===== src/rtl/or_tree_pipe.sv =====
// or_tree_pipe: pipelined bitwise OR-reduction of NUM_IN lanes with valid tracking
//   and optional sticky error accumulation.
//   Optional feature macro: OR_TREE_STICKY_EN (sticky_y/hit_cnt logic built when defined).
//   clk        rising-edge clock
//   rst        synchronous active-high reset, clears pipeline and sticky state
//   in_valid   in_data valid this cycle
//   in_data    NUM_IN lanes, lane k = in_data[k*WIDTH +: WIDTH]
//   sticky_clr clear sticky_y/hit_cnt (same-cycle valid result folded in after the clear)
//   out_valid  out_y valid, PIPE_STAGES cycles after the sampled word
//   out_y      OR of all lanes of the sampled word
//   sticky_y   accumulated OR of valid out_y since last clear
//   hit_cnt    saturating count of valid nonzero results
module or_tree_pipe #(
    parameter int NUM_IN      = 8,
    parameter int WIDTH       = 1,
    parameter int PIPE_STAGES = 2,
    parameter int CNT_W       = 16
) (
    input  logic                    clk,
    input  logic                    rst,
    input  logic                    in_valid,
    input  logic [NUM_IN*WIDTH-1:0] in_data,
    input  logic                    sticky_clr,
    output logic                    out_valid,
    output logic [WIDTH-1:0]        out_y,
    output logic [WIDTH-1:0]        sticky_y,
    output logic [CNT_W-1:0]        hit_cnt
);
    localparam int LVL = $clog2(NUM_IN);
    localparam int P   = 1 << LVL;

    // Tree levels completed after s register stages; leftover levels go to the earliest stages.
    function automatic int levels_done(input int s);
        return s * (LVL / PIPE_STAGES) + ((s < LVL % PIPE_STAGES) ? s : LVL % PIPE_STAGES);
    endfunction

    // Missing lanes of a non-power-of-two tree are zero, which is neutral for OR.
    logic [P*WIDTH-1:0] pad;
    assign pad = (P*WIDTH)'(in_data);

    for (genvar s = 0; s < PIPE_STAGES; s++) begin : g_st
        localparam int NI = P >> levels_done(s);
        localparam int NO = P >> levels_done(s + 1);
        localparam int G  = NI / NO;
        logic [NI*WIDTH-1:0] d;
        logic [NO*WIDTH-1:0] r;
        logic [NO*WIDTH-1:0] q;
        logic                vi;
        logic                v;
        if (s == 0) begin : g_in
            assign d  = pad;
            assign vi = in_valid;
        end else begin : g_mid
            assign d  = g_st[s-1].q;
            assign vi = g_st[s-1].v;
        end
        // Several adjacent tree levels collapse into one OR over groups of G consecutive lanes.
        always_comb begin
            r = '0;
            for (int j = 0; j < NO; j++)
                for (int k = 0; k < G; k++)
                    r[j*WIDTH +: WIDTH] = r[j*WIDTH +: WIDTH] | d[(j*G+k)*WIDTH +: WIDTH];
        end
        // Data loads every cycle regardless of valid; only the valid bit marks bubbles.
        always_ff @(posedge clk) begin
            if (rst) begin
                q <= '0;
                v <= 1'b0;
            end else begin
                q <= r;
                v <= vi;
            end
        end
    end

    assign out_y     = g_st[PIPE_STAGES-1].q;
    assign out_valid = g_st[PIPE_STAGES-1].v;

`ifdef OR_TREE_STICKY_EN
    logic [WIDTH-1:0] sticky_q;
    logic [CNT_W-1:0] cnt_q;
    logic             hit;
    assign hit = out_valid && (|out_y);
    always_ff @(posedge clk) begin
        if (rst) begin
            sticky_q <= '0;
            cnt_q    <= '0;
        end else if (sticky_clr) begin
            sticky_q <= out_valid ? out_y : '0;
            cnt_q    <= CNT_W'(hit);
        end else if (out_valid) begin
            sticky_q <= sticky_q | out_y;
            cnt_q    <= (hit && cnt_q != '1) ? cnt_q + 1'b1 : cnt_q;
        end
    end
    assign sticky_y = sticky_q;
    assign hit_cnt  = cnt_q;
`else
    logic unused_clr;
    assign unused_clr = sticky_clr;
    assign sticky_y   = '0;
    assign hit_cnt    = '0;
`endif

endmodule


===== config.mk =====
export PLATFORM = asap7
export DESIGN_NAME = or_tree_pipe
export DESIGN_NICKNAME = d
export VERILOG_FILES = /design/src/rtl/or_tree_pipe.sv
export SDC_FILE = /design/constraint.sdc
export NUM_CORES = 1
export LEC_CHECK = 0
export ABC_CLOCK_PERIOD_IN_PS = 140
export BUFFER_PORTS_ARGS = -buffer_cell BUFx4_ASAP7_75t_R
export CAP_MARGIN = 20
export CORE_AREA = 1 1 5.1 5.3
export CORNER = TC
export DETAILED_ROUTE_END_ITERATION = 10
export DIE_AREA = 0 0 6.1 6.3
export GPL_TIMING_DRIVEN = 1
export PLACE_DENSITY_LB_ADDON = 0.15
export SLEW_MARGIN = 5
export SYNTH_ARGS = -nofsm -noshare
export SYNTH_HDL_FRONTEND = slang
export SYNTH_SLANG_ARGS = --single-unit

===== constraint.sdc =====
# times in ps, capacitances in fF
create_clock -name clk -period 140 [get_ports clk]
set_input_delay 0 -clock clk [delete_from_list [all_inputs] [get_ports clk]]
set_output_delay 0 -clock clk [all_outputs]
set_load 5 [all_outputs]

==> flow_summary_export.csv, run 1 <==
group,metric,value,unit
timing,rsz0062_at_grt,"false",
placed_design,dpl.cell_count,74,
setup_path,worstPathCellList,"INVx1 > BUFx4",
die,die_h,6.30,µm
yosys,syn-cell-area,3.66,µm²
final_layout,antenna_cells,0,
timing,timing.slew.headroom,0.913,
die,initial_core_util,0.223,
yosys,synth_area_leaders,"DFFHQNx1, BUFx2, AND2x4",
detailed_routing,drt_pre_antenna_iters,2,
timing,worst_slew_pin_slew,27.9,ps
final_layout,final_cell_count_no_fill,81,
setup_path,slowest_delay,49,ps
setup_path,cp.arrival,123,ps
die,die_w,6.10,µm
setup_path,end_kind,"primary output",
pwr,p_leak,3.90,nW
yosys,synth-seq-area-share,0.398,
placed_design,io_buffers,12,
yosys,synth_cell_types,9,
setup_path,worstPathMaxFanout,1,
timing,fin_skew,0.0259,ps
run,maxCapViolCount,0,
final_layout,drive_gt1_frac,0.431,
pwr,ir_worst_vdd,3.52,mV
global_route,grt_first_pass_wirelength,98,µm
yosys,avgSynthCellArea,0.111,µm²
detailed_routing,drtAntennaViolNets,0,
timing,layout_min_cycle_time,123,ps
timing,setup_viol,0,
placed_design,dp.final_hpwl,58.6,µm
global_route,grt_usage,0.0231,
run_status,status,"finished clean",
yosys,synthCells,33,
timing,finalHoldViolations,0,
global_route,grt_max_degree,4,
hold_path,hp-class,"input port to flop",
final_layout,syn2layout_area_growth,56.6,%
clock_tree,cts_tree,"done",
clock_tree,clock-sinks,5,
detailed_routing,via_per_inst,3.06,
clock_tree,clk_pin_slew,12,ps
die,io_pins,31,
clock_tree,h-tree-depth,1,
die,fp.coreArea,16.4,µm²
yosys,synth_top_area_cell,"DFFHQNx1",
clock_tree,postCtsSetupRepairBufs,0,
placed_design,gp_congestion,0.470,
detailed_routing,remaining_drc_errors,0,
yosys,yosys_warnings,1,
clock_tree,clkLatencyLatePin,35,ps
clock_tree,clock_path_buffers,2,
setup_path,startpoint_type,"flop",
setup_path,critical_path_class,"flop to primary output",
timing,tns,0,ps
global_route,grt-ovfl-total,0,
die,die_area,38.4,µm²
setup_path,crit_slowest_cell,"DFFHQNx1",
timing,max_freq,8110,MHz
clock_tree,cts_buffers,3,
final_layout,nets,64,
setup_path,required,140,ps
die,placementRows,15,
detailed_routing,routedWlPerCell,0.753,µm
detailed_routing,routed_wl,61,µm
clock_tree,cts_root_buffer,"BUFx2",
clock_tree,cts_resized,0,
timing,whs,8.71,ps
timing,period_share,0.881,
detailed_routing,vias,248,
yosys,post-synth-top-area-fraction,0.398,
global_route,grt_pass1_vias,285,
yosys,ys_ff_latch,5,
pwr,power.density,21400,nW/µm²
detailed_routing,drtIter0Drc,1,
timing,drv_slew,0,
==> layer usage <==
| metal | routed length [µm] | global-route usage |
|---|---|---|
| M2 | 10 | 0.0215 |
| M4 | 18 | 0.0367 |
| M6 | 0 | 0 |
| M3 | 18 | 0.0285 |
| M7 | 0 | 0 |
| M5 | 13 | 0.0348 |
==> cells by family after synthesis <==
logic type	share of synthesized area
buffers and inverters	0.375
flip-flops	0.398
AO/OA/AOI/OAI	0.0319
AND/OR/NAND/NOR	0.183
other	0.0120
==> report_power, final <==
part	total [mW]	switching (mW)	internal, mW
Combinational	0.0321	0.0204	0.0117
Sequential	0.0450	0.000872	0.0441
Clock	0.0453	0.0168	0.0285
==> state kept, by name (all words and copies together), names as in the netlist <==
signal,count
out_y,1
g_st.q,2
out_valid,1
g_st.v,1
==> layout make-up <==
cell class                 count  area (µm²)
fill                         106        10.7
multi-input combinational      7       0.787
tie                           17       0.744
sequential                     5        1.46
tap                           30       0.875
timing repair buffer          15        1.44
clock buffer                   4       0.292
inverter                       3       0.131
==> path summary, 6_finish.rpt <==
kind,startpoint,to,slack [ps],cells past startpoint
worst min register to register,g_st[0].q[1],out_y,48,1
worst max-delay path,out_valid,out_valid,17,2
worst min-delay path,in_valid,g_st[0].v,9,3
worst max register to register,g_st[0].q[1],out_y,65,1
==> cell usage after synthesis <==
library cell and number:
TIELOx1 1, INVx1 3, BUFx2 17, NOR2x1 1
OR4x1 2, AND2x2 1, AOI21x1 1, AND2x4 2
DFFHQNx1 5
==> worst max-delay path, delay by kind of cell, from the launching register on <==
kind | cells | cell delay, ps
buffers and inverters | 2 | 39
DFF | 1 | 49
==> cells in the final DEF, fill, tap and decap left out <==
cell type / instances
OR4x1: 2
AND2x4: 2
AOI21x1: 1
AND2x2: 1
DFFHQNx1: 5
BUFx4: 12
BUFx2: 7
INVx1: 3
NOR2x1: 1
TIELOx1: 17
==> repair_timing <==
action / 4_1_cts / 5_1_grt
hold endpoints to repair: 3 / 0
hold buffers: 3 / 0
endpoints found under the setup margin: 0 / 0
==> through the flow <==
stage | area (µm²) | setup WS [ps] | utilization | total power [mW]
floorplan | 4.36 | 60.1 | - | 0.0749
global placement | 5.22 | 53.1 | 0.318 | 0.0765
detailed placement | 5.22 | 52.6 | 0.318 | 0.0765
CTS | 5.73 | 15.7 | 0.349 | 0.123
global route | 5.73 | 11.3 | 0.349 | 0.126
finish | 5.73 | 16.6 | 0.349 | 0.122
(Power assumes the default switching activity.)
==> run 2, diff against run 1 <==
ABC_AREA = 1   (was not set)
==> run 2 against run 1 <==
  * Maximum frequency is 0.14% higher
  * Power grew 2.8%
  * Area after synthesis up 6.4%
  * Critical path depth did not move
  * Die area unchanged
  * Clock-buffer cell count unchanged
  * Critical endpoint unchanged
  * Largest power group unchanged
==> flow_summary_export.csv, run 2 <==
group,metric,value,unit
timing,tns,0,ps
timing,worst_slew_pin_slew,22.1,ps
timing,setup_ws,16.8,ps
yosys,synth_cell_types,7,
pwr,clkPwrFrac,0.361,
hold_path,hold_start,"in_valid",
timing,rsz0062_at_grt,"false",
timing,layout_min_cycle_time,123,ps
global_route,grt-ovfl-total,0,
timing,drv_slew,0,
pwr,p_sw,0.0404,mW
setup_path,cp.arrival,123,ps
setup_path,reg2reg_from,"g_st[0].q[0]",
clock_tree,h-tree-depth,1,
yosys,synth.most_common_cell,"BUFx2",
die,die_h,6.30,µm
clock_tree,postCtsSetupRepairBufs,0,
clock_tree,clk_pin_slew,12,ps
run,maxCapViolCount,0,
setup_path,worstPathCellList,"INVx1 > BUFx4",
placed_design,dp.final_hpwl,59.2,µm
pwr,p_leak,4.16,nW
clock_tree,clkLatencyLatePin,35,ps
pwr,ir_worst_vdd,3.47,mV
die,io_pins,31,
pwr,power.density,20100,nW/µm²
detailed_routing,routed_wl,69,µm
global_route,grt_first_pass_wirelength,116,µm
final_layout,regMostFlops,"g_st.q",
clock_tree,clock_path_buffers,2,
die,fp.coreArea,16.4,µm²
die,placementRows,15,
timing,setup_viol,0,
global_route,grt_pass1_vias,350,
run_status,status,"finished clean",
pwr,internal_power,0.0855,mW
global_route,grt_max_degree,6,
final_layout,drive_gt1_frac,0.424,
yosys,avgSynthCellArea,0.108,µm²
global_route,grt_usage,0.0271,
setup_path,startpoint_type,"flop",
final_layout,fillCellCount,102,
setup_path,critical_path_class,"flop to primary output",
detailed_routing,drtIter0Drc,0,
final_layout,antenna_cells,0,
yosys,synth-seq-area-share,0.375,
setup_path,crit_path_start,"out_valid",
clock_tree,cts_tree,"done",
yosys,synthCells,36,
die,initial_core_util,0.237,
detailed_routing,vias,286,
yosys,synthArstFlopShare,0,
hold_path,hp-class,"input port to flop",
yosys,ys_ff_latch,5,
final_layout,nets,72,
setup_path,crit_slowest_cell,"DFFHQNx1",
detailed_routing,drt_pre_antenna_iters,1,
final_layout,seq_area,1.46,µm²
setup_path,cpLargestDelayFamily,"flip-flops",
setup_path,required,140,ps
timing,fin_skew,0.0637,ps
yosys,post-synth-top-area-fraction,0.375,
final_layout,largest_reg_flops,2,
pwr,combinationalPowerShare,0.281,
setup_path,slowest_delay,49,ps
clock_tree,clock-sinks,5,
final_layout,final_common_cell,"TIELOx1",
setup_path,worstPathMaxFanout,1,
setup_path,end_kind,"primary output",
placed_design,dp_slack,55.6,ps
yosys,syn-cell-area,3.89,µm²
detailed_routing,routedWlPerCell,0.775,µm
detailed_routing,drtAntennaViolNets,0,
placed_design,gp_congestion,0.465,
timing,max_freq,8120,MHz
yosys,yosys_warnings,1,
timing,whs,6.37,ps
final_layout,multi_input_area,0.875,µm²
pwr,switching_share,0.321,
die,die_area,38.4,µm²
timing,finalHoldViolations,0,
timing,timing.slew.headroom,0.931,
detailed_routing,remaining_drc_errors,0,
yosys,synth_area_leaders,"DFFHQNx1, BUFx2, NOR2x1",
setup_path,critical_path_buf_inv_count,2,
final_layout,final_cell_mix,"TIELOx1, BUFx2, BUFx4",
clock_tree,cts_root_buffer,"BUFx2",
die,die_w,6.10,µm
final_layout,syn2layout_area_growth,60.7,%
clock_tree,cts_buffers,3,
timing,period_share,0.880,
placed_design,io_buffers,12,
detailed_routing,via_per_inst,3.21,
yosys,synth_commonest_cells,"BUFx2, NOR2x1, DFFHQNx1, AOI21x1, INVx1",
pwr,seqPwrFrac,0.357,
yosys,synth_flop_cell,"DFFHQNx1",
yosys,synth_top_area_cell,"DFFHQNx1",
-- run 2: changes by cell type after synthesis --
cell / before / now
AND2x4: 2 / 0
AND2x2: 1 / 0
OR4x1: 2 / 0
NOR2x1: 1 / 6
AOI21x1: 1 / 3
BUFx6f: 0 / 1
-- run 2: cells by family after synthesis --
group | share of synthesized area
AOI/OAI and AO/OA | 0.0899
buffers and inverters | 0.390
DFF | 0.375
other | 0.0112
and+or+nand+nor | 0.135
-- run 2: metrics by stage --
step                instances   util  cell area [µm²]  power (mW)
global route               89  0.381             6.25       0.131
detailed placement         76  0.324             5.31      0.0769
global placement           76  0.324             5.31      0.0768
finish                     89  0.381             6.25       0.126
floorplan                  52      -             4.59      0.0761
CTS                        88  0.377             6.18       0.126
-- run 2: worst paths after layout --
check | end | slack (ps) | cells after the start
setup / recovery | out_valid | 17 | 2
hold reg to reg | out_y | 48 | 1
hold / removal | g_st[0].v | 6 | 4
setup reg to reg | out_y | 65 | 1
-- run 2: layer usage --
layer  part of all wire  routed length [µm]  GRT usage  vias up
M7                    0                   0          0        -
M6                    0                   0          0        0
M5                 0.17                  12     0.0381        0
M4                 0.26                  18     0.0401       22
M3                 0.39                  27     0.0423       34
M2                 0.14                  10     0.0194      113
M1                    -                   -          -      117
-- run 2: final cells by class --
type,instances,area share
tie cells,17,0.119
multi-input cells,9,0.140
inverters,3,0.0210
flip-flops and latches,5,0.233
well taps,30,0.140
clock buffers,4,0.0466
repair buffers,21,0.301
-- run 2: tightest hold or removal path: cells and delay by family --
| kind | cells | cell delay, ps |
|---|---|---|
| buffers and inverters | 3 | 46 |
| and+or+nand+nor | 1 | 8 |
-- run 2: power groups by stage --
stage	sequential (mW)	clock, mW	combinational (mW)
after floorplan	0.0459	0	0.0301
after global placement	0.0460	0	0.0308
after global routing	0.0450	0.0489	0.0369
after CTS	0.0450	0.0463	0.0347
after detailed placement	0.0460	0	0.0309
final	0.0450	0.0455	0.0354
-- run 2: what timing repair did --
item	CTS	global route
hold endpoints to repair	5	1
gates resized for setup	0	0
hold buffers	8	1
